### src/rtl/pipeline_hazard_ctrl_if.sv
// Hazard-control bundle between the pipeline datapath (master) and the hazard scheduler (slave).
interface pipeline_hazard_ctrl_if;
  logic [4:0]  rs1_ID, rs2_ID;
  logic        rs1_used_ID, rs2_used_ID;
  logic [4:0]  rs1_EX, rs2_EX, rd_EX;
  logic        mem_read_EX, branch_taken_EX;
  logic        md_start_EX, md_is_div_EX;
  logic [4:0]  rd_MEM, rd_WB;
  logic        rf_wr_en_MEM, rf_wr_en_WB;
  logic        stall_IF, stall_ID, stall_EX;
  logic        flush_ID, flush_EX, pc_redirect;
  logic        md_busy, md_done;
  logic [1:0]  fwd_a_sel, fwd_b_sel;
  logic [31:0] stall_cnt, flush_cnt;

  modport master (
    output rs1_ID, rs2_ID, rs1_used_ID, rs2_used_ID, rs1_EX, rs2_EX, rd_EX,
           mem_read_EX, branch_taken_EX, md_start_EX, md_is_div_EX,
           rd_MEM, rf_wr_en_MEM, rd_WB, rf_wr_en_WB,
    input  stall_IF, stall_ID, stall_EX, flush_ID, flush_EX, pc_redirect,
           md_busy, md_done, fwd_a_sel, fwd_b_sel, stall_cnt, flush_cnt
  );

  modport slave (
    input  rs1_ID, rs2_ID, rs1_used_ID, rs2_used_ID, rs1_EX, rs2_EX, rd_EX,
           mem_read_EX, branch_taken_EX, md_start_EX, md_is_div_EX,
           rd_MEM, rf_wr_en_MEM, rd_WB, rf_wr_en_WB,
    output stall_IF, stall_ID, stall_EX, flush_ID, flush_EX, pc_redirect,
           md_busy, md_done, fwd_a_sel, fwd_b_sel, stall_cnt, flush_cnt
  );
endinterface

### src/rtl/pipeline_hazard_ctrl.sv
// Stall/flush/forward scheduler for the 5-stage pipeline, with a MUL/DIV hold FSM
// and stall/redirect performance counters.
module pipeline_hazard_ctrl #(
  parameter int MUL_LAT = 3,
  parameter int DIV_LAT = 16,
  parameter int CNT_W   = 5
) (
  input logic                  clk,
  input logic                  reset,
  pipeline_hazard_ctrl_if.slave hz
);
  typedef enum logic {RUN, BUSY} state_t;

  state_t           state;
  logic [CNT_W-1:0] cnt;
  logic [31:0]      stall_q, flush_q;

  logic       redirect, md_go, md_hold, md_last, load_use, stall_fe;
  logic [1:0] fa, fb;

  function automatic logic [1:0] fwd_sel(input logic [4:0] rs,
                                         input logic mem_we, input logic [4:0] mem_rd,
                                         input logic wb_we,  input logic [4:0] wb_rd);
    if (mem_we && mem_rd != 5'd0 && mem_rd == rs)   return 2'b01;
    else if (wb_we && wb_rd != 5'd0 && wb_rd == rs) return 2'b10;
    else                                            return 2'b00;
  endfunction

  always_comb begin
    redirect = hz.branch_taken_EX;
    // A MUL/DIV sharing EX with a redirect never starts; the redirect wins.
    md_go    = (state == RUN) && hz.md_start_EX && !redirect;
    md_hold  = md_go || (state == BUSY && cnt != '0);
    md_last  = (state == BUSY) && (cnt == '0);
    load_use = hz.mem_read_EX && (hz.rd_EX != 5'd0) &&
               ((hz.rs1_used_ID && hz.rs1_ID == hz.rd_EX) ||
                (hz.rs2_used_ID && hz.rs2_ID == hz.rd_EX));
    stall_fe = !redirect && (md_hold || load_use);
    fa = fwd_sel(hz.rs1_EX, hz.rf_wr_en_MEM, hz.rd_MEM, hz.rf_wr_en_WB, hz.rd_WB);
    fb = fwd_sel(hz.rs2_EX, hz.rf_wr_en_MEM, hz.rd_MEM, hz.rf_wr_en_WB, hz.rd_WB);
  end

  assign hz.stall_IF    = !reset && stall_fe;
  assign hz.stall_ID    = !reset && stall_fe;
  assign hz.stall_EX    = !reset && !redirect && md_hold;
  assign hz.flush_ID    = !reset && redirect;
  // While MUL/DIV holds ID/EX, a load-use bubble would destroy the held instruction.
  assign hz.flush_EX    = !reset && (redirect || (load_use && !md_hold));
  assign hz.pc_redirect = !reset && redirect;
  assign hz.md_busy     = !reset && (state == BUSY);
  assign hz.md_done     = !reset && md_last;
  assign hz.fwd_a_sel   = reset ? 2'b00 : fa;
  assign hz.fwd_b_sel   = reset ? 2'b00 : fb;
  assign hz.stall_cnt   = reset ? 32'd0 : stall_q;
  assign hz.flush_cnt   = reset ? 32'd0 : flush_q;

  always_ff @(posedge clk) begin
    if (reset) begin
      state   <= RUN;
      cnt     <= '0;
      stall_q <= '0;
      flush_q <= '0;
    end else begin
      stall_q <= stall_q + {31'd0, stall_fe};
      flush_q <= flush_q + {31'd0, redirect};
      case (state)
        RUN: if (md_go) begin
          // The RUN cycle and the done cycle account for two of the LAT cycles.
          cnt   <= hz.md_is_div_EX ? CNT_W'(DIV_LAT - 2) : CNT_W'(MUL_LAT - 2);
          state <= BUSY;
        end
        BUSY: begin
          if (cnt != '0) cnt   <= cnt - CNT_W'(1);
          else           state <= RUN;
        end
        default: state <= RUN;
      endcase
    end
  end
endmodule

### src/flat_wrapper.sv
// flat-port wrapper written by rule: the top's interface ports become plain ports
module pipeline_hazard_ctrl_flat 
#(
  parameter int MUL_LAT = 3,
  parameter int DIV_LAT = 16,
  parameter int CNT_W   = 5
)
  (clk, reset, hz_rs1_ID, hz_rs2_ID, hz_rs1_used_ID, hz_rs2_used_ID, hz_rs1_EX, hz_rs2_EX, hz_rd_EX, hz_mem_read_EX, hz_branch_taken_EX, hz_md_start_EX, hz_md_is_div_EX, hz_rd_MEM, hz_rf_wr_en_MEM, hz_rd_WB, hz_rf_wr_en_WB, hz_stall_IF, hz_stall_ID, hz_stall_EX, hz_flush_ID, hz_flush_EX, hz_pc_redirect, hz_md_busy, hz_md_done, hz_fwd_a_sel, hz_fwd_b_sel, hz_stall_cnt, hz_flush_cnt);
  pipeline_hazard_ctrl_if hz_i ();
  input logic clk;
  input logic reset;
  input wire logic [$bits(hz_i.rs1_ID)-1:0] hz_rs1_ID;
  input wire logic [$bits(hz_i.rs2_ID)-1:0] hz_rs2_ID;
  input wire logic [$bits(hz_i.rs1_used_ID)-1:0] hz_rs1_used_ID;
  input wire logic [$bits(hz_i.rs2_used_ID)-1:0] hz_rs2_used_ID;
  input wire logic [$bits(hz_i.rs1_EX)-1:0] hz_rs1_EX;
  input wire logic [$bits(hz_i.rs2_EX)-1:0] hz_rs2_EX;
  input wire logic [$bits(hz_i.rd_EX)-1:0] hz_rd_EX;
  input wire logic [$bits(hz_i.mem_read_EX)-1:0] hz_mem_read_EX;
  input wire logic [$bits(hz_i.branch_taken_EX)-1:0] hz_branch_taken_EX;
  input wire logic [$bits(hz_i.md_start_EX)-1:0] hz_md_start_EX;
  input wire logic [$bits(hz_i.md_is_div_EX)-1:0] hz_md_is_div_EX;
  input wire logic [$bits(hz_i.rd_MEM)-1:0] hz_rd_MEM;
  input wire logic [$bits(hz_i.rf_wr_en_MEM)-1:0] hz_rf_wr_en_MEM;
  input wire logic [$bits(hz_i.rd_WB)-1:0] hz_rd_WB;
  input wire logic [$bits(hz_i.rf_wr_en_WB)-1:0] hz_rf_wr_en_WB;
  output wire logic [$bits(hz_i.stall_IF)-1:0] hz_stall_IF;
  output wire logic [$bits(hz_i.stall_ID)-1:0] hz_stall_ID;
  output wire logic [$bits(hz_i.stall_EX)-1:0] hz_stall_EX;
  output wire logic [$bits(hz_i.flush_ID)-1:0] hz_flush_ID;
  output wire logic [$bits(hz_i.flush_EX)-1:0] hz_flush_EX;
  output wire logic [$bits(hz_i.pc_redirect)-1:0] hz_pc_redirect;
  output wire logic [$bits(hz_i.md_busy)-1:0] hz_md_busy;
  output wire logic [$bits(hz_i.md_done)-1:0] hz_md_done;
  output wire logic [$bits(hz_i.fwd_a_sel)-1:0] hz_fwd_a_sel;
  output wire logic [$bits(hz_i.fwd_b_sel)-1:0] hz_fwd_b_sel;
  output wire logic [$bits(hz_i.stall_cnt)-1:0] hz_stall_cnt;
  output wire logic [$bits(hz_i.flush_cnt)-1:0] hz_flush_cnt;
  assign hz_i.rs1_ID = hz_rs1_ID;
  assign hz_i.rs2_ID = hz_rs2_ID;
  assign hz_i.rs1_used_ID = hz_rs1_used_ID;
  assign hz_i.rs2_used_ID = hz_rs2_used_ID;
  assign hz_i.rs1_EX = hz_rs1_EX;
  assign hz_i.rs2_EX = hz_rs2_EX;
  assign hz_i.rd_EX = hz_rd_EX;
  assign hz_i.mem_read_EX = hz_mem_read_EX;
  assign hz_i.branch_taken_EX = hz_branch_taken_EX;
  assign hz_i.md_start_EX = hz_md_start_EX;
  assign hz_i.md_is_div_EX = hz_md_is_div_EX;
  assign hz_i.rd_MEM = hz_rd_MEM;
  assign hz_i.rf_wr_en_MEM = hz_rf_wr_en_MEM;
  assign hz_i.rd_WB = hz_rd_WB;
  assign hz_i.rf_wr_en_WB = hz_rf_wr_en_WB;
  assign hz_stall_IF = hz_i.stall_IF;
  assign hz_stall_ID = hz_i.stall_ID;
  assign hz_stall_EX = hz_i.stall_EX;
  assign hz_flush_ID = hz_i.flush_ID;
  assign hz_flush_EX = hz_i.flush_EX;
  assign hz_pc_redirect = hz_i.pc_redirect;
  assign hz_md_busy = hz_i.md_busy;
  assign hz_md_done = hz_i.md_done;
  assign hz_fwd_a_sel = hz_i.fwd_a_sel;
  assign hz_fwd_b_sel = hz_i.fwd_b_sel;
  assign hz_stall_cnt = hz_i.stall_cnt;
  assign hz_flush_cnt = hz_i.flush_cnt;
  pipeline_hazard_ctrl #(.MUL_LAT(MUL_LAT), .DIV_LAT(DIV_LAT), .CNT_W(CNT_W)) u_core (.clk(clk), .reset(reset), .hz(hz_i));
endmodule
### config.mk
export PLATFORM = asap7
export DESIGN_NAME = pipeline_hazard_ctrl_flat
export DESIGN_NICKNAME = d
export VERILOG_FILES = /design/src/rtl/pipeline_hazard_ctrl_if.sv /design/src/rtl/pipeline_hazard_ctrl.sv /design/src/flat_wrapper.sv
export SDC_FILE = /design/constraint.sdc
export NUM_CORES = 1
export LEC_CHECK = 0
export BUFFER_PORTS_ARGS = -buffer_cell BUFx2_ASAP7_75t_R
export CORE_ASPECT_RATIO = 0.7
export CORE_MARGIN = 1
export CORE_UTILIZATION = 45
export CORNER = TC
export CTS_CLUSTER_SIZE = 28
export DETAILED_ROUTE_END_ITERATION = 16
export PLACE_DENSITY = 0.74
export REMOVE_ABC_BUFFERS = 1
export SLEW_MARGIN = 20
export SYNTH_ARGS = -nofsm -noshare
export SYNTH_HDL_FRONTEND = slang
export SYNTH_SLANG_ARGS = --single-unit
### constraint.sdc
# times in ps, capacitances in fF
create_clock -name clk -period 880 [get_ports clk]
set_input_delay 264 -clock clk [delete_from_list [all_inputs] [get_ports clk]]
set_output_delay 264 -clock clk [all_outputs]
set_load 10 [all_outputs]
==> results of run 1 <==
## metrics by stage
| step | power [W] | setup WS [ps] | util [%] | instance area, um2 |
|---|---|---|---|---|
| after floorplan | 0.000120 | 69.1 | - | 60.8 |
| after global placement | 0.000130 | 138 | 52.7 | 72.1 |
| after detailed placement | 0.000131 | 135 | 52.7 | 72.1 |
| after CTS | 0.000207 | 135 | 54.2 | 74.3 |
| after global routing | 0.000211 | 128 | 54.2 | 74.3 |
| final | 0.000206 | 134 | 54.2 | 74.3 |
## cell type report
class                   instances  area [um2]  area share [%]
clock buffers                  12        1.76            2.37
inverters                      29        1.28            1.73
multi-input cells             371        39.1            52.6
repair buffers                124        9.23            12.4
flip-flops and latches         70        20.4            27.5
clock inverters                 4       0.394           0.530
well taps                      72        2.10            2.83
## registers in the layout (all words and copies together) (netlist names)
signal	count
u_core.cnt	5
u_core.flush_q	32
u_core.stall_q	32
u_core.state	1
## metal layers
layer	wire, um	track usage [%]	share of wire (%)	up-vias
M1	-	-	-	1958
M2	550	19.1	41	2619
M3	602	16.2	45	293
M4	118	2.99	8.9	78
M5	58	2.41	4.4	0
M6	0	0	0	0
M7	0	0	0	-
## worst max-delay path: stages
cell and delay [ps]:
BUFx2 19, XNOR2x2 30, AND4x1 30, AO32x1 37, AOI21x1 17, OR3x1 32, INVx1 12, BUFx2 38
## worst min path at each step
stage	end	depth (start not counted)	startpoint
floorplan	u_core.stall_q[29]	1	u_core.stall_q[29]
global placement	u_core.stall_q[27]	1	u_core.stall_q[27]
detailed placement	u_core.stall_q[15]	1	u_core.stall_q[15]
CTS	u_core.stall_q[15]	1	u_core.stall_q[15]
global route	u_core.stall_q[29]	1	u_core.stall_q[29]
finish	u_core.stall_q[27]	1	u_core.stall_q[27]
## synth_stat cells
master    number  area (um2)
OR4x1         27        2.76
OA22x2         1       0.146
NOR2x1        74        6.47
XNOR2x2       21        3.37
DFFHQNx1      70        20.4
OR2x2          5       0.437
XNOR2x1        1       0.175
BUFx2         28        2.04
AO21x1        16        1.40
AND5x1         2       0.233
AND3x1        34        2.97
AOI21x1        5       0.583
AND2x2        24        2.10
OAI22x1        3       0.437
NOR3x1         2       0.321
AND4x1        10        1.02
AOI221x1       3       0.612
BUFx3          2       0.175
OA21x2        15        1.53
NAND2x1       15        1.31
OR3x1         43        3.76
AOI211x1       5       0.875
AND3x2         1       0.102
AO32x1         2       0.233
AO22x1         1       0.131
OAI21x1       17        1.98
OA211x2        6       0.700
XOR2x2        22        3.53
NAND3x1        1       0.160
OR5x1         15        1.75
INVx1         29        1.27
## logic make-up after synthesis
logic type	count (synthesis)	share of synthesized area [%]
AND/OR/NAND/NOR	253	37.1
AO/OA/AOI/OAI	74	13.7
flip-flops	70	32.4
buffers and inverters	59	5.53
XOR/XNOR	44	11.2
## power breakdown
part,leakage (nW),switching [W],total (W),internal (W)
logic,49.1,0.0000163,0.0000302,0.0000138
registers,15.3,0.00000154,0.0000964,0.0000948
clock network,2.89,0.0000375,0.0000793,0.0000418
total,67.4,0.0000554,0.000206,0.000150
==> flow_summary.yaml, run 1 <==
status:
  status: "finished clean"
worst_setup_path:
  cp-start-kind: "input pin"
  rrSetupSlack_ps: 503
  critPathMaxFanout: 4
  critPathKind: "input pin to output pin"
  worstPathRequired_ps: 616
  reg2reg_from: "u_core.flush_q[5]"
  worstSetupStartpoint: "hz_rd_EX[4]"
  end_kind: "output pin"
  worstReg2RegEnd: "u_core.flush_q[30]"
  crit_path_end: "hz_stall_ID"
  r2r_cells: 6
  arrival_ps: 482
cts:
  cts_resized: 0
  cts_tree: "done"
  clock-sinks: 70
  postCtsHoldBufs: 0
  cts_setup_buffers: 0
  cts.path.max_buffers: 2
  root_buffer: "BUFx4"
  cts_max_level: 3
  path_clk_slew_ps: 24
  clock_latency_ps: 65
  cts_buffers: 9
finish:
  mostFrequentLayoutCell: "BUFx2"
  n_antenna_cell: 0
  num-fill-cells: 744
  syn_to_final_growth_pct: 17.9
  fin_cells: 682
  final_layout_size_suffix_gt1_share_pct: 38.7
  nets: 650
  layout_common_cells: "BUFx2 (119), NOR2x1 (74), DFFHQNx1 (70), OR3x1 (43), AND3x1 (34)"
synthesis:
  synth_seq_cells: 70
  synth_area_um2: 63.0
  syn_avg_cell_area_um2: 0.126
  ys_types: 31
  syn-instance-count: 500
  ys_warn_count: 1
  synth-seq-area-share_pct: 32.4
global_route:
  grt_max_degree: 56
  overflow: 0
  grt_usage_pct: 8.35
  grt_pass1_wl_um: 2120
  grt_pass1_vias: 4750
power_and_ir_drop:
  p_leak_nw: 67.4
  power.density_mw_per_mm2: 2770
  ir_drop_uv: 979
place:
  dpl.hpwl_um: 1020
  buffer_ports.inserted: 120
  dp.cells: 666
  gp_congestion: 0.614
hold_path:
  min_path_type: "flop to flop"
timing:
  rsz0062_at_grt: "false"
  relSlewSlack_pct: 43.4
  worstMarginPinSlew_ps: 181
  finalCritPeriodShare_pct: 84.7
  setup_viol: 0
  hold_viol_final: 0
  whs_ps: 64.8
  fmax_mhz: 1340
  fin_skew_ps: 4.57
  slew_violations: 0
  tns_ps: 0
  layout_min_cycle_time_ps: 746
floorplanning:
  fp.coreArea_um2: 137
  die_w_um: 16.1
  placementRows: 36
  ios: 121
  die_h_um: 11.9
  dieArea_um2: 192
  start_util_pct: 46.0
drt:
  antenna_left: 0
  drc_errors: 0
  wire_per_inst_um: 1.95
  drt-total-wl_um: 1330
  firstDrtPassIters: 4
  avgViaCountPerCell: 7.26
  vias: 4948
  drtIter0Drc: 46
run:
  drv_cap: 0
(Power assumes the default switching activity.)
==> run 2, diff against run 1 <==
--- a/config.mk
+++ b/config.mk
@@ -5,6 +5,7 @@
 export SDC_FILE = /design/constraint.sdc
 export NUM_CORES = 1
 export LEC_CHECK = 0
+export ABC_AREA = 1
 export BUFFER_PORTS_ARGS = -buffer_cell BUFx2_ASAP7_75t_R
 export CORE_ASPECT_RATIO = 0.7
 export CORE_MARGIN = 1
@@ -12,7 +13,7 @@
 export CORNER = TC
 export CTS_CLUSTER_SIZE = 28
 export DETAILED_ROUTE_END_ITERATION = 16
-export PLACE_DENSITY = 0.74
+export PLACE_DENSITY = 0.73
 export REMOVE_ABC_BUFFERS = 1
 export SLEW_MARGIN = 20
 export SYNTH_ARGS = -nofsm -noshare
==> constraint.sdc (replaced) <==
# times in ps, capacitances in fF
create_clock -name clk -period 690 [get_ports clk]
set_input_delay 207 -clock clk [delete_from_list [all_inputs] [get_ports clk]]
set_output_delay 207 -clock clk [all_outputs]
set_load 10 [all_outputs]
==> run 2 against run 1 <==
  * Clock skew is 0.35 ps lower
  * Total power is 31% higher
  * Sequential share of layout area is 3.0 points lower
  * Non-clock buffer count stayed put
  * Register-to-register slack worse by 160 ps
  * Worst hold slack worse by 5.2 ps
  * Via count is 6.3% higher
  * Critical path type unchanged
  * Critical endpoint is now hz_stall_IF
  * Highest routed layer unchanged
==> flow_summary.yaml, run 2 <==
status:
  status: "finished clean"
global_route:
  grt_usage_pct: 8.13
  grt_pass1_wl_um: 2280
  grt_pass1_vias: 5212
  grt_max_degree: 63
  overflow: 0
synthesis:
  synth-seq-area-share_pct: 28.7
  ys_async_sr_fraction_pct: 0
  yosysMostFrequentCell: "NOR2x1"
  synth_area_um2: 71.1
  synth_top_area_share_pct: 28.7
  synth.area.top_cells: "DFFHQNx1 (29%), NOR2x1 (16%), AND3x1 (6.3%)"
  synth_flop_cell: "DFFHQNx1"
  ys_types: 36
  ys_warn_count: 1
  synth_top_cell_by_area: "DFFHQNx1"
  syn-instance-count: 605
  synth_seq_cells: 70
  yosys-top-cells-count: "NOR2x1 (129), INVx1 (87), DFFHQNx1 (70), AND3x1 (51), NAND2x1 (31)"
  syn_avg_cell_area_um2: 0.117
floorplanning:
  die_h_um: 12.5
  ios: 121
  fp.coreArea_um2: 153
  die_w_um: 17.0
  dieArea_um2: 213
  placementRows: 38
  start_util_pct: 46.3
timing:
  tns_ps: 0
  fmax_mhz: 1590
  layout_min_cycle_time_ps: 629
  fin_skew_ps: 4.22
  rsz0062_at_grt: "false"
  relSlewSlack_pct: 55.2
  worstMarginPinSlew_ps: 143
  setup_viol: 0
  slew_violations: 0
  finalCritPeriodShare_pct: 91.2
  hold_viol_final: 0
drt:
  firstDrtPassIters: 4
  top_layer: "M5"
  drc_errors: 0
  m3_length_um: 625
  wire_per_inst_um: 1.76
  drt-total-wl_um: 1410
  avgViaCountPerCell: 6.56
  wl_m2_um: 585
  dr_wl_m4_um: 138
  antenna_left: 0
  drtIter0Drc: 63
  vias: 5262
worst_setup_path:
  cpLargestDelayFamily: "buffers and inverters"
  critPathMaxFanout: 4
  max_stage_delay_ps: 42
  critPathKind: "input pin to output pin"
  arrival_ps: 422
  end_kind: "output pin"
  cp_num_buf_inv: 2
  cp_cell_sequence: "BUFx2 -> XOR2x2 -> NOR2x1 -> NAND3x1 -> AOI21x1 -> OAI21x1 -> NOR2x1 -> BUFx2"
  crit_slowest_cell: "BUFx2"
  worstPathRequired_ps: 483
  cp-start-kind: "input pin"
finish:
  final_layout_size_suffix_gt1_share_pct: 32.8
  fin_cells: 802
  nets: 766
  reg_top3: "u_core.flush_q (32), u_core.stall_q (32), u_core.cnt (5)"
  layout_common_cells: "NOR2x1 (129), BUFx2 (121), INVx1 (87), DFFHQNx1 (70), AND3x1 (51)"
  mostFrequentLayoutCell: "NOR2x1"
  syn_to_final_growth_pct: 17.3
  n_antenna_cell: 0
cts:
  cts.path.max_buffers: 2
  cts_max_level: 3
  root_buffer: "BUFx4"
  clock-sinks: 70
  cts_setup_buffers: 0
  cts_resized: 0
  cts_tree: "done"
  cts_buffers: 9
  clock_latency_ps: 63
  postCtsHoldBufs: 0
  path_clk_slew_ps: 23
power_and_ir_drop:
  switching_share_pct: 25.2
  power.density_mw_per_mm2: 3230
  clock_power_share_pct: 38.8
  ir_drop_uv: 1160
  pwr-share-seq_pct: 45.6
  p_int_w: 0.000202
  combPwrFrac_pct: 15.6
  p_switching_w: 0.0000678
  p_leak_nw: 72.6
place:
  dp.cells: 786
  dpl.hpwl_um: 1150
  buffer_ports.inserted: 120
  gp_congestion: 0.543
run:
  drv_cap: 0
hold_path:
  min_path_type: "flop to flop"
[run 2: changes by cell type in the layout (fill, tap and decap cells not counted), moves of 9 or more]
cell / delta
AOI21x1: +21
NOR2x1: +55
AND2x2: -9
NAND2x1: +16
OR4x1: -23
INVx1: +59
AO21x1: +10
AND5x1: +9
OR3x1: -31
AND3x1: +17
OR5x1: -13
[run 2: layout make-up]
cell class	instances	area, um2
clock buffers	16	2.23
fillers	785	70.1
inverters	91	4.05
multi-input cells	425	45.2
flip-flops and latches	70	20.4
well taps	76	2.22
repair buffers	124	9.23
[run 2: per-layer routing]
metal,up-vias,track usage [%]
M7,-,0
M3,273,15.6
M1,2182,-
M4,76,3.44
M6,0,0
M5,0,2.16
M2,2731,18.6
[run 2: power groups by stage]
stage	Clock [W]	Sequential, W	Combinational, W
2_1_floorplan	0	0.000128	0.0000279
3_3_place_gp	0	0.000128	0.0000416
3_5_place_dp	0	0.000128	0.0000422
4_1_cts	0.000106	0.000123	0.0000423
5_1_grt	0.000109	0.000123	0.0000440
6_report	0.000104	0.000123	0.0000421
[run 2: final timing paths]
check	startpoint	to	slack, ps	cells after the start
setup reg to reg	u_core.cnt[2]	u_core.stall_q[25]	344	10
hold reg to reg	u_core.stall_q[24]	u_core.stall_q[24]	60	1
setup / recovery	hz_rd_EX[0]	hz_stall_IF	61	8
hold / removal	u_core.stall_q[24]	u_core.stall_q[24]	60	1
[run 2: cells by family after synthesis]
| kind of cell | count (synthesis) | synth area share, % |
|---|---|---|
| flops | 70 | 28.7 |
| simple gates | 294 | 40.4 |
| xor+xnor | 41 | 9.27 |
| compound gates | 90 | 13.9 |
| buf+inv | 110 | 7.67 |
[run 2: metrics by stage]
| step | util (%) | power (W) | hold WS (ps) | cell area (um2) | setup slack, ps |
|---|---|---|---|---|---|
| floorplan | - | 0.000156 | 56.7 | 69.7 | 46.7 |
| global placement | 52.9 | 0.000170 | 59.4 | 81.1 | 65.2 |
| detailed placement | 52.9 | 0.000170 | 59.5 | 81.1 | 60.9 |
| CTS | 54.3 | 0.000271 | 59.4 | 83.3 | 60.3 |
| global route | 54.3 | 0.000276 | 62.0 | 83.3 | 49.9 |
| finish | 54.3 | 0.000269 | 59.5 | 83.3 | 60.7 |
==> run 3, diff against run 2 <==
==> constraint.sdc (replaced) <==
# times in ps, capacitances in fF
create_clock -name clk -period 595 [get_ports clk]
set_input_delay 178.5 -clock clk [delete_from_list [all_inputs] [get_ports clk]]
set_output_delay 178.5 -clock clk [all_outputs]
set_load 10 [all_outputs]
==> run 3 against run 2 <==
  * Final cell count grew 0.25%
  * Count of clock-buffer cells in the layout shrank 1
  * Combinational power grew 17%
  * Via count grew 1.0%
  * Final area shrank 0.17%
  * Flip-flop and latch count is the same
  * Largest power group unchanged
==> flow_summary.yaml, run 3 (synthesis results as in run 2) <==
status:
  status: "finished clean"
floorplanning:
  fp.coreArea_um2: 153
  placementRows: 38
  start_util_pct: 46.3
  die_h_um: 12.5
  ios: 121
  dieArea_um2: 213
  die_w_um: 17.0
timing:
  layout_min_cycle_time_ps: 553
  fin_skew_ps: 4.76
  setup_viol: 0
  worstMarginPinSlew_ps: 145
  finalCritPeriodShare_pct: 93.0
  tns_ps: 0
  relSlewSlack_pct: 54.7
  fmax_mhz: 1810
  rsz0062_at_grt: "false"
  slew_violations: 0
  finalWorstSetupSlack_ps: 41.9
  hold_viol_final: 0
worst_setup_path:
  critPathKind: "input pin to output pin"
  cpLargestDelayFamily: "simple AND/OR/NAND/NOR gates"
  critPathMaxFanout: 3
  end_kind: "output pin"
  max_stage_delay_ps: 38
  crit_slowest_cell: "BUFx2"
  arrival_ps: 375
  worstPathRequired_ps: 417
  cp_num_buf_inv: 2
  cp-start-kind: "input pin"
  cp_cell_sequence: "BUFx2 -> OR3x1 -> OR3x1 -> NAND2x1 -> OR4x1 -> AND5x1 -> BUFx2"
power_and_ir_drop:
  p_leak_nw: 72.3
  ir_drop_uv: 1360
  p_int_w: 0.000219
  clock_power_share_pct: 35.7
  pwr-share-seq_pct: 47.8
  switching_share_pct: 26.3
  p_switching_w: 0.0000783
  power.density_mw_per_mm2: 3580
  combPwrFrac_pct: 16.5
place:
  gp_congestion: 0.548
  dpl.hpwl_um: 1170
  buffer_ports.inserted: 120
  place_ws_ps: 43.4
global_route:
  grt_pass1_vias: 5179
  grt_max_degree: 65
  grt_pass1_wl_um: 2310
  grt_usage_pct: 8.25
  overflow: 0
cts:
  cts_buffers: 9
  root_buffer: "BUFx4"
  cts.path.max_buffers: 2
  path_clk_slew_ps: 23
  clock-sinks: 70
  postCtsHoldBufs: 0
  cts_tree: "done"
  cts_setup_buffers: 0
  cts_resized: 0
  cts_max_level: 3
  clock_latency_ps: 64
finish:
  final_layout_size_suffix_gt1_share_pct: 33.0
  reg_top3: "u_core.flush_q (32), u_core.stall_q (32), u_core.cnt (5)"
  nets: 768
  layout_common_cells: "NOR2x1 (129), BUFx2 (120), INVx1 (87), DFFHQNx1 (70), AND3x1 (51)"
  syn_to_final_growth_pct: 17.1
  num-fill-cells: 813
  mostFrequentLayoutCell: "NOR2x1"
  n_antenna_cell: 0
  final_core_util_pct: 54.2
drt:
  firstDrtPassIters: 3
  avgViaCountPerCell: 6.61
  wire_per_inst_um: 1.78
  vias: 5316
  drt-total-wl_um: 1430
  drtIter0Drc: 71
  drc_errors: 0
  antenna_left: 0
hold_path:
  min_path_type: "flop to flop"
run:
  drv_cap: 0
-- run 3: cell count changes in the layout (fill, tap and decap cells not counted) --
cell	delta
BUFx2	-1
BUFx24	-1
BUFx4f	+1
INVx3	+1
BUFx3	+2
-- run 3: power groups by stage --
stage               clock network (W)  logic [W]  registers, W
finish                       0.000106  0.0000491      0.000142
global route                 0.000112  0.0000513      0.000143
CTS                          0.000108  0.0000492      0.000142
detailed placement                  0  0.0000491      0.000148
global placement                    0  0.0000485      0.000148
floorplan                           0  0.0000323      0.000148
-- run 3: per-stage QoR --
stage               cell area, um2  hold slack [ps]  power, W  cells
floorplan                     69.7             56.7  0.000180    586
finish                        83.2             59.5  0.000298    804
CTS                           83.2             59.6  0.000299    804
global route                  83.2             61.0  0.000306    804
detailed placement            81.3             59.7  0.000197    788
global placement              81.3             59.1  0.000197    788
-- run 3: cell type report --
class | count | area, um2 | area share (%)
Clock inverter | 1 | 0.0729 | 0.0876
Sequential cell | 70 | 20.4 | 24.5
Timing Repair Buffer | 126 | 9.40 | 11.3
Tap cell | 76 | 2.22 | 2.66
Inverter | 91 | 4.05 | 4.87
Multi-Input combinational cell | 425 | 45.2 | 54.3
Clock buffer | 15 | 1.84 | 2.21
-- run 3: final timing paths --
| kind | slack, ps | startpoint | cells after the start | end |
|---|---|---|---|---|
| worst max register to register | 249 | u_core.cnt[2] | 10 | u_core.stall_q[27] |
| worst min-delay path | 60 | u_core.stall_q[26] | 1 | u_core.stall_q[26] |
| worst max-delay path | 42 | hz_rd_MEM[4] | 7 | hz_fwd_b_sel[1] |
| worst min register to register | 60 | u_core.stall_q[26] | 1 | u_core.stall_q[26] |
-- run 3: routing by layer --
| metal | global-route usage (%) | wire length (um) | vias up |
|---|---|---|---|
| M2 | 19.1 | 586 | 2778 |
| M3 | 15.6 | 648 | 272 |
| M4 | 3.48 | 131 | 79 |
| M1 | - | - | 2187 |
| M6 | 0 | 0 | 0 |
| M5 | 2.26 | 62 | 0 |
| M7 | 0 | 0 | - |
